[config.mk]
export PLATFORM = asap7
export DESIGN_NAME = data_mem_arbiter
export DESIGN_NICKNAME = d
export VERILOG_FILES = /design/src/rtl/data_mem_arbiter.sv
export SDC_FILE = /design/constraint.sdc
export NUM_CORES = 1
export LEC_CHECK = 0
export BUFFER_PORTS_ARGS = -buffer_cell BUFx2_ASAP7_75t_R
export CAP_MARGIN = 10
export CORE_UTILIZATION = 45
export CORNER = WC
export DETAILED_ROUTE_END_ITERATION = 10
export PLACE_DENSITY = 0.84
export SKIP_LAST_GASP = 1
export SYNTH_ARGS = -nofsm -noshare
export SYNTH_HDL_FRONTEND = slang
export SYNTH_SLANG_ARGS = --single-unit
[constraint.sdc]
# times in ps, capacitances in fF
create_clock -name Clk -period 570 [get_ports Clk]
set_clock_uncertainty 15 [all_clocks]
set_input_delay 114 -clock Clk [delete_from_list [all_inputs] [get_ports Clk]]
set_output_delay 114 -clock Clk [all_outputs]
set_load 5 [all_outputs]
[src/rtl/data_mem_arbiter.sv]
// data_mem_arbiter
//
// Shares one pipelined data RAM (registered output, 1-cycle read latency) between the
// processor load/store port (CPU) and a DMA/debug loader port (DMA).
//
// Arbitration: the CPU has fixed priority. While the DMA is waiting, at most MAX_BURST
// consecutive CPU grants are given before the DMA is served, so the DMA always makes
// forward progress. One access per grant cycle; grants may be back-to-back every cycle.
//
// Build option:
//   ARB_STATS_EN  defined   -> Conflict_Cnt counts cycles with both ports requesting
//                             (16-bit, saturating).
//                 undefined -> Conflict_Cnt is tied to 0.
//
// Ports:
//   Clk, Rst_n                      clock (rising edge), async active-low reset
//   Cpu_Req/Wr/Addr/Wdata           CPU access request (Req held until done)
//   Cpu_Gnt, Cpu_Rvalid, Cpu_Rdata  CPU grant, read-data valid pulse, read data
//   Cpu_Stall                       processor must hold PC and writeback this cycle
//   Dma_Req/Wr/Addr/Wdata           DMA access request
//   Dma_Gnt, Dma_Rvalid, Dma_Rdata  DMA grant, read-data valid pulse, read data
//   Ram_Addr/Data/Rden/Wren         to the RAM
//   Ram_Q                           from the RAM (valid the cycle after a read strobe)
//   Conflict_Cnt                    contention statistics

module data_mem_arbiter #(
  parameter int unsigned ADDR_W    = 16,
  parameter int unsigned DATA_W    = 32,
  parameter int unsigned MAX_BURST = 4
) (
  input  logic              Clk,
  input  logic              Rst_n,

  input  logic              Cpu_Req,
  input  logic              Cpu_Wr,
  input  logic [ADDR_W-1:0] Cpu_Addr,
  input  logic [DATA_W-1:0] Cpu_Wdata,
  output logic              Cpu_Gnt,
  output logic              Cpu_Rvalid,
  output logic [DATA_W-1:0] Cpu_Rdata,
  output logic              Cpu_Stall,

  input  logic              Dma_Req,
  input  logic              Dma_Wr,
  input  logic [ADDR_W-1:0] Dma_Addr,
  input  logic [DATA_W-1:0] Dma_Wdata,
  output logic              Dma_Gnt,
  output logic              Dma_Rvalid,
  output logic [DATA_W-1:0] Dma_Rdata,

  output logic [ADDR_W-1:0] Ram_Addr,
  output logic [DATA_W-1:0] Ram_Data,
  output logic              Ram_Rden,
  output logic              Ram_Wren,
  input  logic [DATA_W-1:0] Ram_Q,

  output logic [15:0]       Conflict_Cnt
);

  // MAX_BURST is at most 15, so a 4-bit counter always suffices.
  localparam int unsigned     CntW     = 4;
  localparam logic [CntW-1:0] MaxBurst = CntW'(MAX_BURST);

  // Registered state
  logic [CntW-1:0]   burst_cnt_q, burst_cnt_d;
  logic              rd_pend_q, rd_pend_d;
  logic              rd_owner_q, rd_owner_d;   // 1: pending read belongs to DMA
  logic [DATA_W-1:0] cpu_rdata_q, cpu_rdata_d;
  logic [DATA_W-1:0] dma_rdata_q, dma_rdata_d;

  logic cpu_gnt, dma_gnt;
  logic rd_gnt;
  logic cpu_rvalid, dma_rvalid;

  // ---------------------------------------------------------------------------------
  // Grant decision. Combinational so an access can be issued in the same cycle the
  // request appears; gated by Rst_n so nothing reaches the RAM while in reset.
  // ---------------------------------------------------------------------------------
  always_comb begin
    cpu_gnt = 1'b0;
    dma_gnt = 1'b0;
    if (Rst_n) begin
      if (Cpu_Req && (!Dma_Req || (burst_cnt_q < MaxBurst))) begin
        cpu_gnt = 1'b1;
      end else if (Dma_Req) begin
        dma_gnt = 1'b1;
      end
    end
  end

  // Counts CPU grants taken while the DMA waits; any DMA grant or an idle DMA
  // restarts the window.
  always_comb begin
    burst_cnt_d = burst_cnt_q;
    if (!Dma_Req || dma_gnt) begin
      burst_cnt_d = '0;
    end else if (cpu_gnt && (burst_cnt_q < MaxBurst)) begin
      burst_cnt_d = burst_cnt_q + 4'd1;
    end
  end

  // ---------------------------------------------------------------------------------
  // RAM mux: one access per grant cycle, idle bus drives zeros.
  // ---------------------------------------------------------------------------------
  always_comb begin
    Ram_Addr = '0;
    Ram_Data = '0;
    Ram_Rden = 1'b0;
    Ram_Wren = 1'b0;
    if (cpu_gnt) begin
      Ram_Addr = Cpu_Addr;
      Ram_Data = Cpu_Wdata;
      Ram_Wren = Cpu_Wr;
      Ram_Rden = ~Cpu_Wr;
    end else if (dma_gnt) begin
      Ram_Addr = Dma_Addr;
      Ram_Data = Dma_Wdata;
      Ram_Wren = Dma_Wr;
      Ram_Rden = ~Dma_Wr;
    end
  end

  // ---------------------------------------------------------------------------------
  // Read return tracking. The RAM output is registered, so the data for a read granted
  // in cycle N sits on Ram_Q during cycle N+1; rd_pend/rd_owner steer it to the
  // requester that issued it. A new read in cycle N+1 simply overwrites the tag.
  // ---------------------------------------------------------------------------------
  assign rd_gnt = (cpu_gnt & ~Cpu_Wr) | (dma_gnt & ~Dma_Wr);

  always_comb begin
    rd_pend_d  = rd_gnt;
    rd_owner_d = rd_gnt ? dma_gnt : rd_owner_q;
  end

  assign cpu_rvalid = rd_pend_q & ~rd_owner_q;
  assign dma_rvalid = rd_pend_q &  rd_owner_q;

  // Read data passes straight through in the valid cycle and is held afterwards.
  always_comb begin
    cpu_rdata_d = cpu_rvalid ? Ram_Q : cpu_rdata_q;
    dma_rdata_d = dma_rvalid ? Ram_Q : dma_rdata_q;
  end

  always_ff @(posedge Clk or negedge Rst_n) begin
    if (!Rst_n) begin
      burst_cnt_q <= '0;
      rd_pend_q   <= 1'b0;
      rd_owner_q  <= 1'b0;
      cpu_rdata_q <= '0;
      dma_rdata_q <= '0;
    end else begin
      burst_cnt_q <= burst_cnt_d;
      rd_pend_q   <= rd_pend_d;
      rd_owner_q  <= rd_owner_d;
      cpu_rdata_q <= cpu_rdata_d;
      dma_rdata_q <= dma_rdata_d;
    end
  end

  // ---------------------------------------------------------------------------------
  // Port outputs
  // ---------------------------------------------------------------------------------
  assign Cpu_Gnt    = cpu_gnt;
  assign Dma_Gnt    = dma_gnt;
  assign Cpu_Rvalid = cpu_rvalid;
  assign Dma_Rvalid = dma_rvalid;
  assign Cpu_Rdata  = cpu_rdata_d;
  assign Dma_Rdata  = dma_rdata_d;

  // A CPU write finishes in its grant cycle; a CPU read finishes only when its data
  // returns, so every read stalls at least its grant cycle.
  assign Cpu_Stall = Cpu_Req & ~((cpu_gnt & Cpu_Wr) | cpu_rvalid);

  // ---------------------------------------------------------------------------------
  // Contention statistics
  // ---------------------------------------------------------------------------------
`ifdef ARB_STATS_EN
  logic [15:0] conflict_cnt_q, conflict_cnt_d;

  always_comb begin
    conflict_cnt_d = conflict_cnt_q;
    if (Cpu_Req && Dma_Req && (conflict_cnt_q != 16'hFFFF)) begin
      conflict_cnt_d = conflict_cnt_q + 16'd1;
    end
  end

  always_ff @(posedge Clk or negedge Rst_n) begin
    if (!Rst_n) begin
      conflict_cnt_q <= '0;
    end else begin
      conflict_cnt_q <= conflict_cnt_d;
    end
  end

  assign Conflict_Cnt = conflict_cnt_q;
`else
  assign Conflict_Cnt = '0;
`endif

  // ---------------------------------------------------------------------------------
  // Design assertions
  // ---------------------------------------------------------------------------------
  burst_range_a: assert property (@(posedge Clk) (MAX_BURST >= 1) && (MAX_BURST <= 15));

  gnt_onehot_a: assert property (@(posedge Clk) disable iff (!Rst_n)
    !(cpu_gnt && dma_gnt));

  burst_bound_a: assert property (@(posedge Clk) disable iff (!Rst_n)
    burst_cnt_q <= MaxBurst);

  strobe_excl_a: assert property (@(posedge Clk) disable iff (!Rst_n)
    !(Ram_Rden && Ram_Wren));

endmodule

==> results.json, run 1 <==
{
  "status": "complete, but fails checks",
  "violations": "negative setup slack",
  "syn_avg_cell_area_um2": 0.149,
  "synth_area_um2": 55.9,
  "timing.rr.end": "rd_owner_q$_DFFE_PN0P_",
  "end_kind": "output pin",
  "fin_crit_sh_pct": 101,
  "wl_m4_um": 237,
  "gp_congestion": 0.671,
  "yosys.cell_types.count": 20,
  "m2Wirelength_um": 458,
  "dp_hpwl_um": 1170,
  "fill_cells": 581,
  "power_frac_clock_pct": 16.4,
  "insertion_delay_ps": 90,
  "core.rowCount": 40,
  "vdd_drop_max_v": 0.00417,
  "worstMarginPinSlew_ps": 267,
  "fin_tns_setup_ps": -3.59,
  "dieHeight_um": 13.1,
  "firstDrtPassIters": 4,
  "drt-total-wl_um": 1520,
  "fmax_ghz": 1.74,
  "crit_path_start_kind": "register",
  "diodes": 0,
  "leakagePower_nw": 801,
  "port_buffers": 252,
  "rsz0062_at_grt": "yes",
  "critPathLaunch": "burst_cnt_q[3]$_DFFE_PN0P_",
  "synth_seq_cells": 70,
  "path_class": "register to output pin",
  "crit_required_ps": 441,
  "grt_overflow": 0,
  "min_period_ps": 574,
  "worst-path-max-fanout": 18,
  "io_pins": 269,
  "arrival_ps": 445,
  "cts_tree": "done",
  "powerDensity_nw_per_um2": 6720,
  "grt_first_pass_wirelength_um": 2290,
  "ctsHoldBuffers": 0,
  "cts_max_level": 3,
  "grt_usage_pct": 10.2,
  "antenna_left": 0,
  "r2r_cells": 6,
  "grt_start_max_net_pins": 72,
  "drtIter0Drc": 102,
  "drcViolationCount": 0,
  "setup_slack_ps": -3.59,
  "hold_path_class": "input pin to register",
  "setup_viol": 1,
  "fin_nets": 783,
  "postSynthCellCount": 376,
  "switchingPower_mw": 0.203,
  "cts-root-buf": "BUFx4",
  "cts.sinks": 70,
  "dr_wl_m3_um": 690,
  "grt_pass1_vias": 4669,
  "via_per_inst": 6.63,
  "clockBufferDepth": 2,
  "fin_total_pwr_mw": 0.518,
  "core_um2": 120,
  "num_vias": 4866,
  "slew_headroom_pct": 16.7,
  "drv_cap": 0,
  "layout_common_cells": "BUFx2 (215), DFFASRHQNx1 (70), TIEHIx1 (70), NAND2x1 (67), OA21x2 (65)",
  "p_int_mw": 0.315,
  "place_area_um2": 72.8,
  "maxSlewViolCount": 0,
  "final_common_cell": "BUFx2",
  "ff2ff_setup_slack_ps": 188,
  "dieArea_um2": 173,
  "ys_warn_count": 1,
  "p_seq_share_pct": 34.8,
  "synth_seq_area_share_pct": 47.4,
  "wire_per_inst_um": 2.07,
  "die_w_um": 13.1,
  "drive_above_1_share_pct": 55.7,
  "timing.rr.start": "burst_cnt_q[3]$_DFFE_PN0P_",
  "clk_pin_slew_worst_paths_ps": 35,
  "syn_to_final_growth_pct": 37.8,
  "switching_share_pct": 39.1,
  "combPwrFrac_pct": 48.7,
  "hold_violations": 0,
  "final_area_um2": 77.1,
  "cts_inserted_buffers": 9,
  "initial_core_util_pct": 46.8,
  "setup.worst_path.end": "Cpu_Stall"
}
[kinds of logic after synthesis]
group	count (synthesis)	share of synthesized area [%]
xor gates and xnor gates	1	0.287
DFF	70	47.4
AOI/OAI and AO/OA	119	23.0
other	2	0.156
and+or+nand+nor	79	12.6
buffers and inverters	105	16.5
[power by group through the flow]
| stage | Clock (mW) | Combinational [mW] | Sequential [mW] |
|---|---|---|---|
| detailed placement | 0 | 0.247 | 0.183 |
| global route | 0.0901 | 0.261 | 0.182 |
| finish | 0.0852 | 0.252 | 0.180 |
| global placement | 0 | 0.245 | 0.183 |
| CTS | 0.0867 | 0.251 | 0.181 |
| floorplan | 0 | 0.187 | 0.181 |
[state kept, by name (all words and copies together) (netlist names)]
name and count:
burst_cnt_q 4, cpu_rdata_q 32, rd_pend_q 1, rd_owner_q 1, dma_rdata_q 32
[worst min path at each step]
stage	end	depth (start not counted)	slack, ps	start
after floorplan	burst_cnt_q[0]$_DFFE_PN0P_	0	71	Rst_n
after global placement	dma_rdata_q[19]$_DFF_PN0_	2	82	dma_rdata_q[19]$_DFF_PN0_
after detailed placement	cpu_rdata_q[17]$_DFF_PN0_	2	83	cpu_rdata_q[17]$_DFF_PN0_
after CTS	cpu_rdata_q[28]$_DFF_PN0_	2	40	Ram_Q[28]
after global routing	cpu_rdata_q[28]$_DFF_PN0_	2	36	Ram_Q[28]
final	dma_rdata_q[22]$_DFF_PN0_	2	42	Ram_Q[22]
[layout make-up]
type                            count  area [um2]  area share [%]
Clock buffer                       13        1.68            2.18
Clock inverter                      3       0.277           0.359
Inverter                            9       0.394           0.511
Multi-Input combinational cell    199        20.3            26.3
Sequential cell                    70        26.5            34.4
Tap cell                           80        2.33            3.03
Tie cell                           86        3.76            4.88
Timing Repair Buffer              274        21.8            28.3
[synth_stat cells]
cell type	instances	area share [%]
NAND2x1	67	10
OAI21x1	1	0.21
AO32x1	49	10
BUFx3	49	7.7
TIELOx1	1	0.078
OA211x2	1	0.21
AO21x1	3	0.47
AND2x2	2	0.31
TIEHIx1	1	0.078
OA21x2	65	12
DFFASRHQNx1	70	47
BUFx2	41	5.3
BUFx12f	6	2.8
XOR2x2	1	0.29
INVx1	9	0.70
OR2x2	2	0.31
AND3x2	1	0.18
AND3x1	5	0.78
NAND3x1	1	0.29
AND2x4	1	0.26
[per-stage QoR]
stage | util (%) | setup slack (ps) | hold WS [ps] | std cells
finish | 64.5 | -3.59 | 42.1 | 734
global route | 64.5 | -16.4 | 35.5 | 734
CTS | 63.7 | -3.63 | 39.6 | 732
detailed placement | 60.9 | 61.0 | 82.7 | 710
global placement | 60.9 | 68.5 | 81.8 | 710
floorplan | - | 93.1 | 70.8 | 460
[worst max-delay path: stages (launching register included)]
cell,delay (ps)
DFFASRHQNx1,107
AND2x4,40
OA211x2,64
BUFx6f,44
NAND2x1,19
AND3x2,43
BUFx3,36
[layer usage]
layer  part of all wire [%]  up-vias  GRT usage (%)
M7                        0        -              0
M6                        0        0              0
M5                      8.6        0           5.80
M4                       16      142           6.92
M3                       45      514           18.5
M2                       30     2502           19.5
M1                        -     1708              -
[what timing repair did]
action | in CTS | in global routing
setup buffers | 5 | 0
pin swaps | 1 | 1
endpoints found under the setup margin | 91 | 107
gates cloned | 1 | 2
resized for setup | 43 | 25
No activity file was read; power rests on OpenSTA's default activity.
==> inputs of run 2 (changes only) <==
CELL_PAD_IN_SITES_DETAIL_PLACEMENT = 0   (was default)
CELL_PAD_IN_SITES_GLOBAL_PLACEMENT = 1   (was default)
CORE_UTILIZATION = 34   (was 45)
PLACE_DENSITY = 0.85   (was 0.84)
SETUP_SLACK_MARGIN = 5.0   (was default)
==> results.json, run 2 (synthesis gave the netlist of run 1 again) <==
{
  "largestRegisters": "cpu_rdata_q (32), dma_rdata_q (32), burst_cnt_q (4)",
  "violations": "negative setup slack",
  "fin_nets": 788,
  "status": "complete, but fails checks",
  "diodes": 0,
  "setup.worst_path.end": "Ram_Data[28]",
  "hold_violations": 0,
  "cts-root-buf": "BUFx4",
  "cts.sinks": 70,
  "clk_pin_slew_worst_paths_ps": 36,
  "drcViolationCount": 0,
  "powerDensity_nw_per_um2": 6560,
  "final_area_um2": 77.7,
  "dieHeight_um": 14.8,
  "fin_total_pwr_mw": 0.510,
  "crit_path_start_kind": "register",
  "slew_headroom_pct": 37.7,
  "grt_usage_pct": 8.34,
  "clockBufferDepth": 2,
  "maxSlewViolCount": 0,
  "critPathLaunch": "burst_cnt_q[3]$_DFFE_PN0P_",
  "grt_pass1_vias": 4708,
  "io_pins": 269,
  "via_per_inst": 6.46,
  "cts_inserted_buffers": 9,
  "worstMarginPinSlew_ps": 199,
  "antenna_left": 0,
  "r2r_cells": 6,
  "ff2ff_setup_slack_ps": 200,
  "rsz0062_at_grt": "yes",
  "setup_slack_ps": -5.76,
  "fmax_ghz": 1.74,
  "drtIter0Drc": 101,
  "grt_overflow": 0,
  "ctsHoldBuffers": 0,
  "min_period_ps": 576,
  "initial_core_util_pct": 34.4,
  "timing.rr.end": "rd_owner_q$_DFFE_PN0P_",
  "firstDrtPassIters": 4,
  "cts_max_level": 3,
  "path_class": "register to output pin",
  "cts_tree": "done",
  "final_common_cell": "BUFx2",
  "gp_congestion": 0.602,
  "drive_above_1_share_pct": 56.1,
  "die_w_um": 14.8,
  "core.rowCount": 47,
  "timing.rr.start": "burst_cnt_q[3]$_DFFE_PN0P_",
  "place_area_um2": 73.4,
  "vdd_drop_max_v": 0.00151,
  "dp_hpwl_um": 1170,
  "grt_first_pass_wirelength_um": 2370,
  "fin_crit_sh_pct": 101,
  "dp_slack_ps": 58.6,
  "setup_viol": 22,
  "wire_per_inst_um": 2.07,
  "hold_path_class": "input pin to register",
  "syn_to_final_growth_pct": 38.9,
  "worst-path-max-fanout": 25,
  "postLayoutCoreUtil_pct": 47.8,
  "drt-total-wl_um": 1560,
  "leakagePower_nw": 797,
  "dieArea_um2": 220,
  "layout_common_cells": "BUFx2 (236), DFFASRHQNx1 (70), TIEHIx1 (70), NAND2x1 (66), OA21x2 (65)",
  "grt_start_max_net_pins": 73,
  "crit_required_ps": 441,
  "arrival_ps": 447,
  "end_kind": "output pin",
  "drv_cap": 0,
  "port_buffers": 252,
  "core_um2": 162,
  "num_vias": 4856,
  "insertion_delay_ps": 92
}
[run 2: cell types whose count changed in the layout (fill, tap and decap cells not counted), sizes merged]
cell,before,now
INV,12,13
BUF,287,290
[run 2: cell type report]
type / instances / area [um2]
inverters: 9 / 0.394
well taps: 94 / 2.74
clock inverters: 4 / 0.365
tie cells: 86 / 3.76
repair buffers: 279 / 22.1
clock buffers: 11 / 1.30
fillers: 796 / 84.7
multi-input cells: 199 / 20.5
flip-flops and latches: 70 / 26.5
[run 2: metrics by stage]
stage | hold WS, ps | instances | setup TNS [ps]
6_report | 41.6 | 752 | -41.3
5_1_grt | 32.0 | 752 | -788
4_1_cts | 37.2 | 745 | -95.6
3_5_place_dp | 82.6 | 722 | 0
3_3_place_gp | 81.9 | 722 | 0
2_1_floorplan | 70.8 | 460 | 0
[run 2: critical path, stage by stage (launching register included)]
cell and delay [ps]:
DFFASRHQNx1 106, AND2x4 41, OA211x2 68, BUFx12f 42, AO32x1 49, BUFx2 43
[run 2: power breakdown]
group / total, mW / leakage, nW / internal, mW / switching [mW]
Sequential: 0.180 / 181 / 0.163 / 0.0164
Combinational: 0.253 / 588 / 0.106 / 0.146
Clock: 0.0771 / 28.4 / 0.0356 / 0.0415
Total: 0.510 / 797 / 0.305 / 0.204
[run 2: what timing repair did]
action	CTS	global route
setup endpoints to repair	103	104
cloned	4	0
setup buffers	4	7
hold endpoints to repair	0	0
pin swaps	1	3
resized for setup	40	11
[run 2: worst min-delay path by stage]
| stage | startpoint | to | slack (ps) | cells past startpoint |
|---|---|---|---|---|
| floorplan | Rst_n | burst_cnt_q[0]$_DFFE_PN0P_ | 71 | 0 |
| global placement | cpu_rdata_q[2]$_DFF_PN0_ | cpu_rdata_q[2]$_DFF_PN0_ | 82 | 2 |
| detailed placement | dma_rdata_q[19]$_DFF_PN0_ | dma_rdata_q[19]$_DFF_PN0_ | 83 | 2 |
| CTS | Ram_Q[22] | dma_rdata_q[22]$_DFF_PN0_ | 37 | 2 |
| global route | Ram_Q[22] | cpu_rdata_q[22]$_DFF_PN0_ | 32 | 2 |
| finish | Ram_Q[21] | dma_rdata_q[21]$_DFF_PN0_ | 42 | 2 |
[run 2: per-layer routing]
metal	wire length, um	vias up	share of wire, %	track usage, %
M1	-	1717	-	-
M2	523	2540	34	16.7
M3	679	458	44	15.0
M4	238	141	15	5.27
M5	119	0	7.6	4.59
M6	0	0	0	0
M7	0	-	0	0
